--- config.mk ---
export PLATFORM = asap7
export DESIGN_NAME = seq_restoring_divider
export DESIGN_NICKNAME = d
export VERILOG_FILES = /design/src/rtl/seq_restoring_divider.sv
export SDC_FILE = /design/constraint.sdc
export NUM_CORES = 1
export LEC_CHECK = 0
export ABC_AREA = 1
export BUFFER_PORTS_ARGS = -buffer_cell BUFx4_ASAP7_75t_R
export CORE_AREA = 1 1 12.5 12.7
export CORNER = WC
export CTS_CLUSTER_SIZE = 16
export DETAILED_ROUTE_END_ITERATION = 16
export DIE_AREA = 0 0 13.5 13.7
export PLACE_DENSITY = 0.66
export SLEW_MARGIN = 20
export SYNTH_ARGS = -nofsm -noshare
export SYNTH_HDL_FRONTEND = slang
export SYNTH_SLANG_ARGS = --single-unit
--- constraint.sdc ---
# times in ps, capacitances in fF
create_clock -name clk -period 770 [get_ports clk]
set_input_delay 231 -clock clk [delete_from_list [all_inputs] [get_ports clk]]
set_output_delay 231 -clock clk [all_outputs]
set_load 2 [all_outputs]
--- src/rtl/seq_restoring_divider.sv ---
// Iterative radix-2 restoring unsigned divider, one quotient bit per clock, valid/ready on both sides.
// Optional build macro DIV_SELFCHECK_EN adds a q*d+r == dividend consistency check on chk_err.
module seq_restoring_divider #(
   parameter int DIVIDEND_W = 16,
   parameter int DIVISOR_W  = 8
) (
   input  logic                  clk,
   input  logic                  rst,
   input  logic                  in_valid,
   output logic                  in_ready,
   input  logic [DIVIDEND_W-1:0] dividend,
   input  logic [DIVISOR_W-1:0]  divisor,
   output logic                  out_valid,
   input  logic                  out_ready,
   output logic [DIVIDEND_W-1:0] quotient,
   output logic [DIVISOR_W-1:0]  remainder,
   output logic                  div_zero,
   output logic                  chk_err
);
   localparam int RW = DIVISOR_W + 1;
   localparam int CW = $clog2(DIVIDEND_W);

   typedef enum logic [1:0] {IDLE, CALC, DONE} state_t;

   state_t                  state;
   logic [CW-1:0]           cnt;
   logic [RW-1:0]           r;
   logic [DIVIDEND_W-1:0]   q_sh;     // dividend bits shift out the top, quotient bits shift in the bottom
   logic [DIVISOR_W-1:0]    dvsr;

   logic [RW:0]             p;
   logic                    q_bit;
   logic [RW-1:0]           r_nxt;
   logic [DIVIDEND_W-1:0]   q_fin;
   logic                    last_iter;

   always_comb begin
      p     = {r, q_sh[DIVIDEND_W-1]};
      q_bit = (p >= {2'b00, dvsr});
      r_nxt = q_bit ? RW'(p - {2'b00, dvsr}) : RW'(p);
      q_fin = {q_sh[DIVIDEND_W-2:0], q_bit};
   end

   assign last_iter = (cnt == CW'(DIVIDEND_W-1));
   assign in_ready  = (state == IDLE);

   always_ff @(posedge clk or posedge rst) begin
      if (rst) begin
         state     <= IDLE;
         cnt       <= '0;
         r         <= '0;
         q_sh      <= '0;
         dvsr      <= '0;
         out_valid <= 1'b0;
         quotient  <= '0;
         remainder <= '0;
         div_zero  <= 1'b0;
      end else begin
         case (state)
            IDLE: if (in_valid) begin
               dvsr <= divisor;
               q_sh <= dividend;
               r    <= '0;
               cnt  <= '0;
               // Zero divisor skips iteration; result is parked and published one edge later
               if (divisor == '0) begin
                  quotient  <= '1;
                  remainder <= dividend[DIVISOR_W-1:0];
                  div_zero  <= 1'b1;
                  state     <= DONE;
               end else begin
                  state <= CALC;
               end
            end
            CALC: begin
               q_sh <= q_fin;
               r    <= r_nxt;
               cnt  <= cnt + 1'b1;
               if (last_iter) begin
                  quotient  <= q_fin;
                  remainder <= r_nxt[DIVISOR_W-1:0];
                  div_zero  <= 1'b0;
                  out_valid <= 1'b1;
                  state     <= DONE;
               end
            end
            DONE: begin
               if (!out_valid) begin
                  out_valid <= 1'b1;
               end else if (out_ready) begin
                  out_valid <= 1'b0;
                  state     <= IDLE;
               end
            end
            default: state <= IDLE;
         endcase
      end
   end

`ifdef DIV_SELFCHECK_EN
   localparam int PW = DIVIDEND_W + DIVISOR_W;

   logic [DIVIDEND_W-1:0] dvnd;
   logic                  chk_nxt;

   always_comb
      chk_nxt = ((PW'(q_fin) * PW'(dvsr) + PW'(r_nxt[DIVISOR_W-1:0])) != PW'(dvnd)) ||
                (r_nxt[DIVISOR_W-1:0] >= dvsr);

   always_ff @(posedge clk or posedge rst) begin
      if (rst) begin
         dvnd    <= '0;
         chk_err <= 1'b0;
      end else if (state == IDLE && in_valid) begin
         dvnd    <= dividend;
         chk_err <= 1'b0;
      end else if (state == CALC && last_iter) begin
         chk_err <= chk_nxt;
      end
   end
`else
   assign chk_err = 1'b0;
`endif

endmodule

==> results by group, run 1 <==
Clock network
  • H-tree depth: 3
  • Clock latency on the worst-skew pair: 91 ps
  • Total CTS buffers: 9
  • Hold Buf Count CTS: 0
  • CTS tree: built
  • Post-CTS setup buffers: 0
  • CTS root buffer: BUFx4
  • Clock buffer depth: 2
  • Post_cts resized: 0
  • CTS sink count: 65
  • CTS clock-pin slew for the worst setup and hold paths: 35 ps

Die
  • Initial Util: 0.435
  • Die Ht: 13.7 µm
  • I/O pin count: 56
  • Die area: 185 µm²
  • Core area: 133 µm²
  • Die W: 13.5 µm
  • Row count: 43

STA
  • Unrepaired setup endpoints after global routing: no
  • Worst hold margin: 82.0 ps
  • F_max: 1.71 GHz
  • Final setup skew: 6.11 ps
  • Setup ws final: 186 ps
  • Worst Tran Pin Value: 197 ps
  • Final Hold Viols: 0
  • Fin. max-slew vios: 0
  • Sum Neg Setup Slack: 0 ps
  • Period utilization: 0.758
  • Tmin final: 584 ps
  • Finish-stage setup viols: 0
  • Slew HR: 0.383

Job
  • MaxCap Viol Count: 0

Routing
  • Final ANT Viol Nets: 0
  • Starting DRT DRC Count: 54
  • Via Count: 3770
  • Drt drc: 0
  • Vias per cell: 6.09
  • Detailed Routing Iterations Pass 1: 3
  • Total wire length: 1.03 mm
  • Wirelength per Cell: 1.66 µm

Placement
  • Final RePlAce weighted congestion: 0.518
  • Pre-CTS WS: 183 ps
  • DP Wirelength: 792 µm
  • Placed cells: 601
  • Port bufs: 54
  • Dpl cell area: 66.4 µm²

Worst setup path
  • Crit Reg-Reg Startpoint: state[1]
  • FF-to-FF setup slack: 249 ps
  • Setup crit end kind: output pin
  • Setup CP Type: register to output pin
  • Worst EP required: 539 ps
  • Crit path max fanout: 11
  • CP arrival: 353 ps
  • Reg-to-Reg End: q_sh[10]
  • CP cell instances: AND2x4 -> BUFx4
  • Setup crit start kind: register
  • Largest stage delay on the critical path: 153 ps
  • CP max-delay cell: DFFASRHQNx1
  • Worst Reg-to-Reg Cells: 6

Synth
  • Syn Area/Cell: 0.140 µm²
  • FF+latch count, synth: 65
  • Largest area contributor in the netlist: DFFASRHQNx1
  • Post-synthesis sequential area ratio: 0.427
  • Yosys top cell area share: 0.427
  • Syn Std Cell Area: 57.8 µm²
  • Post-synth cell types: 36
  • Synth Instances: 414
  • Largest cells by area after synthesis: DFFASRHQNx1, NOR2x1, AO21x1, INVx1, AOI21x1
  • Count of yosys warnings during synthesis: 1

Min path
  • Hold Crit Class: register to register
  • Hold depth: 1
  • Worst Hold Path EP: r[8]
  • Hold Crit Start: r[8]

Cells and area
  • N_diodes: 0
  • Layout Nets: 558
  • P&R area growth vs syn: 18.9%
  • Finished Core Util: 0.517
  • Design Area, Final: 68.7 µm²
  • Share of cells above drive strength 1: 0.268
  • Post-Layout Cell Count: 619

Power and ir drop
  • PnR Total Power: 0.515 mW
  • Static leakage: 646 nW
  • VDD IR max: 0.00211 V
  • Power density cells: 7500 nW/µm²

GRT
  • GRT Total Usage: 0.0723
  • First-pass GRT wire length: 1.72 mm
  • Vias in the first global route: 3612
  • Largest net degree at the start of global routing: 51
  • GR Overflow Total: 0

Run status
  • Outcome: finished clean
## metal layers
metal / vias up / share of wire / GRT usage / routed length [µm]
M1: 1465 / - / - / -
M2: 2071 / 0.39 / 0.171 / 405
M3: 193 / 0.49 / 0.139 / 505
M4: 41 / 0.077 / 0.0181 / 79
M5: 0 / 0.037 / 0.0280 / 38
M6: 0 / 0 / 0 / 0
M7: - / 0 / 0 / 0
## cell usage after synthesis
master / count
AND2x2: 9
AND2x4: 2
AND2x6: 1
AND3x1: 6
AO21x1: 43
AO21x2: 6
AO32x1: 2
AOI21x1: 23
AOI22x1: 13
BUFx12f: 3
BUFx2: 11
BUFx3: 1
BUFx6f: 6
DFFASRHQNx1: 65
FAx1: 2
INVx1: 72
INVx2: 1
INVx4: 1
INVx6: 1
NAND2x1: 24
NAND2x2: 2
NAND3x1: 2
NOR2x1: 50
NOR2x2: 7
NOR3x2: 1
OA211x2: 9
OA21x2: 9
OAI21x1: 18
OAI22x1: 1
OR2x2: 1
OR3x1: 3
TIEHIx1: 1
TIELOx1: 1
XNOR2x2: 9
XOR2x1: 1
XOR2x2: 7
## critical path, delay by kind of cell (launching register included)
kind                   cells  cell delay [ps]
AND/OR/NAND/NOR            1               64
buffers and inverters      1               44
flip-flops                 1              153
## where the power goes
group          switching [mW]  internal, mW  total (mW)
clock                  0.0306        0.0276      0.0582
sequential             0.0307         0.124       0.155
combinational           0.162         0.139       0.302
## final cells by class
cell class                 instances  area (µm²)
fill                             736        64.3
sequential                        65        24.6
inverter                          75        3.44
tie                               66        2.89
clock buffer                      11        1.33
clock inverter                     5       0.437
timing repair buffer              60        6.34
tap                               86        2.51
multi-input combinational        251        27.1
## layout by cell type (no fill, tap or decap), types with 7 or more instances in the layout
master / instances
AND2x2: 9
AO21x1: 43
AOI21x1: 23
AOI22x1: 13
BUFx4: 63
DFFASRHQNx1: 65
INVx1: 71
NAND2x1: 24
NOR2x1: 50
NOR2x2: 7
OA211x2: 9
OA21x2: 9
OAI21x1: 18
TIEHIx1: 65
XNOR2x2: 9
XOR2x2: 7
## sequential cells by signal, summed over array words and instances, names as in the netlist
signal and cells:
cnt 4, div_zero 1, dvsr 8, out_valid 1
q_sh 16, quotient 16, r 9, remainder 8
state 2
## cells by family (layout without fill, tap and decap cells)
group	after synthesis	after routing	synth area share
xor+xnor	17	17	0.0475
simple gates	108	108	0.182
buf+inv	96	151	0.103
other cells	2	66	0.00151
flops	65	65	0.427
fa+ha+maj	2	2	0.00707
compound gates	124	124	0.232
## worst max path at each step
stage / start / end / slack [ps] / cells past startpoint
after floorplan: rst / cnt[0] / 244 / 1
after global placement: in_valid / q_sh[8] / 192 / 7
after detailed placement: in_valid / q_sh[10] / 183 / 7
after CTS: state[1] / in_ready / 184 / 2
after global routing: state[1] / in_ready / 170 / 2
final: state[1] / in_ready / 186 / 2
Power figures use the tool's default switching activity.
==> run 2: changes to the inputs <==
Settings changed: ABC_AREA 1 to 0, CORE_AREA 1 1 12.5 12.7 to 1 1 12.4 12.6, DIE_AREA 0 0 13.5 13.7 to 0 0 13.4 13.6.
Clock period 770 ps to 590 ps, I/O delays scaled along.
==> run 2 against run 1 <==
Hold slack gained 2.2 ps. Clock skew grew 0.95 ps. Combinational power up 24%. Area after synthesis is 1.9% lower. Wire length grew 13%. Register-to-register slack worse by 220 ps. Highest routed layer unchanged. Sequential power up 40%. Clock-buffer cell count is 1 higher. Final area is 0.38% lower. Non-clock buffer count increased by 7. Sequential share of layout area is 0.14 points higher.
==> results by group, run 2 <==
Run status
  • Outcome: finished clean

Placement
  • DP Wirelength: 879 µm
  • Port bufs: 54
  • Final RePlAce weighted congestion: 0.558
  • Placed cells: 573

STA
  • Sum Neg Setup Slack: 0 ps
  • Final setup skew: 7.07 ps
  • Worst Tran Pin Value: 212 ps
  • Fin. max-slew vios: 0
  • Tmin final: 564 ps
  • Period utilization: 0.956
  • Unrepaired setup endpoints after global routing: no
  • Slew HR: 0.337
  • F_max: 1.77 GHz
  • Final Hold Viols: 0
  • Finish-stage setup viols: 0

Routing
  • Drt drc: 0
  • Vias per cell: 6.85
  • Via Count: 4032
  • Wirelength per Cell: 1.98 µm
  • Detailed Routing Iterations Pass 1: 4
  • Final ANT Viol Nets: 0
  • Total wire length: 1.17 mm
  • Starting DRT DRC Count: 114

Clock network
  • CTS clock-pin slew for the worst setup and hold paths: 35 ps
  • H-tree depth: 3
  • CTS sink count: 65
  • Post-CTS setup buffers: 0
  • Clock buffer depth: 2
  • Hold Buf Count CTS: 0
  • Clock latency on the worst-skew pair: 92 ps
  • CTS tree: built
  • CTS root buffer: BUFx4
  • Total CTS buffers: 9
  • Post_cts resized: 0

GRT
  • GRT Total Usage: 0.0809
  • Vias in the first global route: 3757
  • GR Overflow Total: 0
  • First-pass GRT wire length: 1.84 mm
  • Largest net degree at the start of global routing: 46

Power and ir drop
  • PnR Total Power: 0.672 mW
  • Power density cells: 9830 nW/µm²
  • Static leakage: 633 nW
  • VDD IR max: 0.00260 V

Cells and area
  • Layout Nets: 530
  • N_diodes: 0
  • P&R area growth vs syn: 20.7%
  • Most frequent cells in the layout: DFFASRHQNx1, TIEHIx1, BUFx4
  • Share of cells above drive strength 1: 0.329
  • Post-Layout Cell Count: 589
  • Regs by FF count: q_sh x16, quotient x16, r x9

Die
  • Initial Util: 0.441
  • Die Ht: 13.6 µm
  • Core area: 129 µm²
  • Die W: 13.4 µm
  • I/O pin count: 56
  • Row count: 42
  • Die area: 182 µm²

Worst setup path
  • Worst EP required: 653 ps
  • Setup crit start kind: register
  • Largest stage delay on the critical path: 103 ps
  • Cell class contributing the biggest share of worst-path delay: simple AND/OR/NAND/NOR gates
  • Setup crit end kind: register
  • CP max-delay cell: DFFASRHQNx1
  • Setup CP Type: register to register
  • Crit path max fanout: 8
  • CP cell instances: INVx1 -> AND2x2 -> FAx1 -> INVx1 -> MAJx2 -> AO211x2 -> AND4x1 -> AND3x1 -> OA31x2
  • WP buf/inv: 2
  • CP arrival: 626 ps
  • Most used cell, CP: INVx1

Job
  • MaxCap Viol Count: 0

Synth
  • Largest cells by area after synthesis: DFFASRHQNx1, AOI21x1, NAND2x1, OA211x2, INVx1
  • Cell with the most instances after synthesis: DFFASRHQNx1
  • Syn Std Cell Area: 56.7 µm²
  • FF+latch count, synth: 65
  • Yosys top cell area share: 0.435
  • Count of yosys warnings during synthesis: 1
  • Syn Area/Cell: 0.148 µm²
  • Top FF cell, synth: DFFASRHQNx1
  • Post-synthesis sequential area ratio: 0.435
  • Asr flop ratio synth: 1.00
  • Largest area contributor in the netlist: DFFASRHQNx1
  • Post-synth cell types: 41
  • Top post-synthesis cells by count: DFFASRHQNx1, INVx1, NAND2x1
  • Synth Instances: 384

Min path
  • Hold Crit Class: register to register
==> run 2: final timing paths <==
kind                            slack (ps)            to  depth (start not counted)    startpoint
worst max-delay path                    26  remainder[2]                          9       dvsr[0]
worst min-delay path                    84  quotient[13]                          1  quotient[13]
worst max register to register          26  remainder[2]                          9       dvsr[0]
worst min register to register          84  quotient[13]                          1  quotient[13]
max in group asynchronous              316       dvsr[4]                          3           rst
min in group asynchronous              141       q_sh[6]                          2           rst
==> run 2: report_power, final <==
group          leakage, nW  switching, mW  internal, mW
combinational          430          0.189         0.185
clock                 33.4         0.0400        0.0403
sequential             169         0.0480         0.169
==> run 2: stage by stage <==
step | setup slack (ps) | hold slack [ps] | cell area [µm²] | util
finish | 26.2 | 84.2 | 68.4 | 0.532
global route | 1.88 | 87.4 | 68.4 | 0.532
CTS | 28.8 | 84.7 | 68.4 | 0.532
detailed placement | 33.2 | 85.2 | 66.5 | 0.517
global placement | 46.9 | 83.8 | 66.5 | 0.517
floorplan | 66.3 | 80.9 | 59.5 | -
==> run 2: kinds of logic (layout without fill, tap and decap cells) <==
logic type,after synthesis,after routing,synth area share
compound gates,127,127,0.276
xor+xnor,14,14,0.0404
simple gates,92,92,0.150
other cells,2,66,0.00154
flops,65,65,0.435
buf+inv,76,133,0.0764
fa+ha+maj,8,8,0.0211
==> run 2: cell type report <==
class,count,area [µm²]
Tie cell,66,2.89
Tap cell,84,2.45
Sequential cell,65,24.6
Fill cell,677,60.2
Clock buffer,12,1.50
Clock inverter,4,0.394
Multi-Input combinational cell,241,27.6
Inverter,50,2.22
Timing Repair Buffer,67,6.68
==> run 2: routing by layer <==
layer  global-route usage  up-vias  wire length (µm)  part of all wire
M1                      -     1498                 -                 -
M2                  0.180     2294               440              0.38
M3                  0.165      200               591              0.51
M4                 0.0259       40                95             0.082
M5                 0.0245        0                38             0.033
M6                      0        0                 0                 0
M7                      0        -                 0                 0
==> run 3: changes to the inputs <==
Settings changed: CORE_AREA 1 1 12.4 12.6 to 1 1 17 9.3, DIE_AREA 0 0 13.4 13.6 to 0 0 18 10.3, PLACE_DENSITY 0.66 to 0.7.
==> run 3 against run 2 <==
Sequential power hardly changed. Wire length is 6.0% higher. Maximum frequency is 0.17% lower. Critical endpoint is now remainder[0]. Largest cell class unchanged. Largest power group unchanged.
==> results by group, run 3 (same netlist as run 2, synthesis figures left out) <==
Run status
  • Outcome: finished clean

Worst setup path
  • Setup crit start kind: register
  • Most used cell, CP: INVx1
  • CP max-delay cell: DFFASRHQNx1
  • CP arrival: 626 ps
  • Setup crit end kind: register
  • CP cell instances: INVx1 -> AND2x2 -> FAx1 -> INVx1 -> MAJx2 -> AO211x2 -> AND4x1 -> AND3x1 -> OA31x2
  • Largest stage delay on the critical path: 102 ps
  • Worst EP required: 652 ps
  • WP buf/inv: 2
  • Setup CP Type: register to register
  • Cell class contributing the biggest share of worst-path delay: simple AND/OR/NAND/NOR gates
  • Crit path max fanout: 8

GRT
  • Vias in the first global route: 3729
  • Largest net degree at the start of global routing: 36
  • First-pass GRT wire length: 1.90 mm
  • GRT Total Usage: 0.0801
  • GR Overflow Total: 0

Routing
  • Starting DRT DRC Count: 154
  • Wirelength per Cell: 2.18 µm
  • Detailed Routing Iterations Pass 1: 4
  • M3 WL post-DR: 530 µm
  • Vias per cell: 7.61
  • Drt drc: 0
  • Total wire length: 1.24 mm
  • Final ANT Viol Nets: 0
  • M2 WL: 518 µm
  • Via Count: 4313
  • WL M4: 147 µm

Die
  • Die W: 18 µm
  • I/O pin count: 56
  • Initial Util: 0.439
  • Row count: 30
  • Die Ht: 10.3 µm
  • Core area: 129 µm²
  • Die area: 185 µm²

Power and ir drop
  • VDD IR max: 0.00332 V
  • Power density cells: 9950 nW/µm²
  • Static leakage: 628 nW

STA
  • Tmin final: 565 ps
  • Sum Neg Setup Slack: 0 ps
  • Period utilization: 0.957
  • Final setup skew: 6.59 ps
  • Unrepaired setup endpoints after global routing: no
  • F_max: 1.77 GHz
  • Worst Tran Pin Value: 198 ps
  • Finish-stage setup viols: 0
  • Slew HR: 0.381
  • Fin. max-slew vios: 0
  • Final Hold Viols: 0

Clock network
  • CTS tree: built
  • Clock buffer depth: 2
  • CTS sink count: 65
  • Post_cts resized: 0
  • CTS root buffer: BUFx4
  • CTS clock-pin slew for the worst setup and hold paths: 34 ps
  • Clock latency on the worst-skew pair: 92 ps
  • Total CTS buffers: 9
  • Post-CTS setup buffers: 0
  • Hold Buf Count CTS: 0
  • H-tree depth: 3

Cells and area
  • Finished Core Util: 0.524
  • N_diodes: 0
  • Layout Nets: 532
  • Most frequent cells in the layout: DFFASRHQNx1, TIEHIx1, BUFx4
  • Share of cells above drive strength 1: 0.331
  • Post-Layout Cell Count: 567
  • P&R area growth vs syn: 19.2%
  • Regs by FF count: q_sh x16, quotient x16, r x9

Placement
  • Final RePlAce weighted congestion: 0.635
  • Placed cells: 551
  • DP Wirelength: 926 µm
  • Port bufs: 54

Min path
  • Hold Crit Class: register to register

Job
  • MaxCap Viol Count: 0
## run 3: changes by cell type in the layout (fill, tap and decap cells not counted), sizes merged
cell / before / now
BUF: 79 / 84
INV: 54 / 51
## run 3: stage by stage
step | instance area (µm²) | total power, mW | setup WS (ps) | hold slack (ps)
floorplan | 59.5 | 0.531 | 66.3 | 80.9
global placement | 65.8 | 0.590 | 43.8 | 83.8
detailed placement | 65.8 | 0.595 | 35.0 | 85.2
CTS | 67.6 | 0.672 | 26.6 | 85.0
global route | 67.6 | 0.695 | 9.25 | 87.6
finish | 67.6 | 0.672 | 25.3 | 84.4
## run 3: power breakdown
group | leakage (nW) | internal (mW) | total (mW) | switching [mW]
Clock | 30.5 | 0.0413 | 0.0777 | 0.0364
Sequential | 169 | 0.169 | 0.218 | 0.0482
Combinational | 428 | 0.184 | 0.377 | 0.193
## run 3: layout make-up
type	instances	area (µm²)
clock buffers	15	1.72
clock inverters	1	0.0729
fillers	655	61.5
inverters	50	2.22
multi-input cells	241	27.6
flip-flops and latches	65	24.6
well taps	60	1.75
tie cells	66	2.89
repair buffers	69	6.66
## run 3: final timing paths
kind / start / end / slack (ps) / cells after the start
worst max-delay path: dvsr[0] / remainder[0] / 25 / 9
worst min-delay path: quotient[12] / quotient[12] / 84 / 1
worst max register to register: dvsr[0] / remainder[0] / 25 / 9
worst min register to register: quotient[12] / quotient[12] / 84 / 1
max in group asynchronous: rst / dvsr[1] / 315 / 3
min in group asynchronous: rst / q_sh[4] / 129 / 2
## run 3: routing by layer
layer  vias to the layer above  share of wire  GRT usage
M7                           -              0          0
M6                           0              0          0
M5                           0          0.031     0.0224
M4                          44           0.12     0.0296
M3                         336           0.43      0.132
M2                        2433           0.42      0.213
M1                        1500              -          -
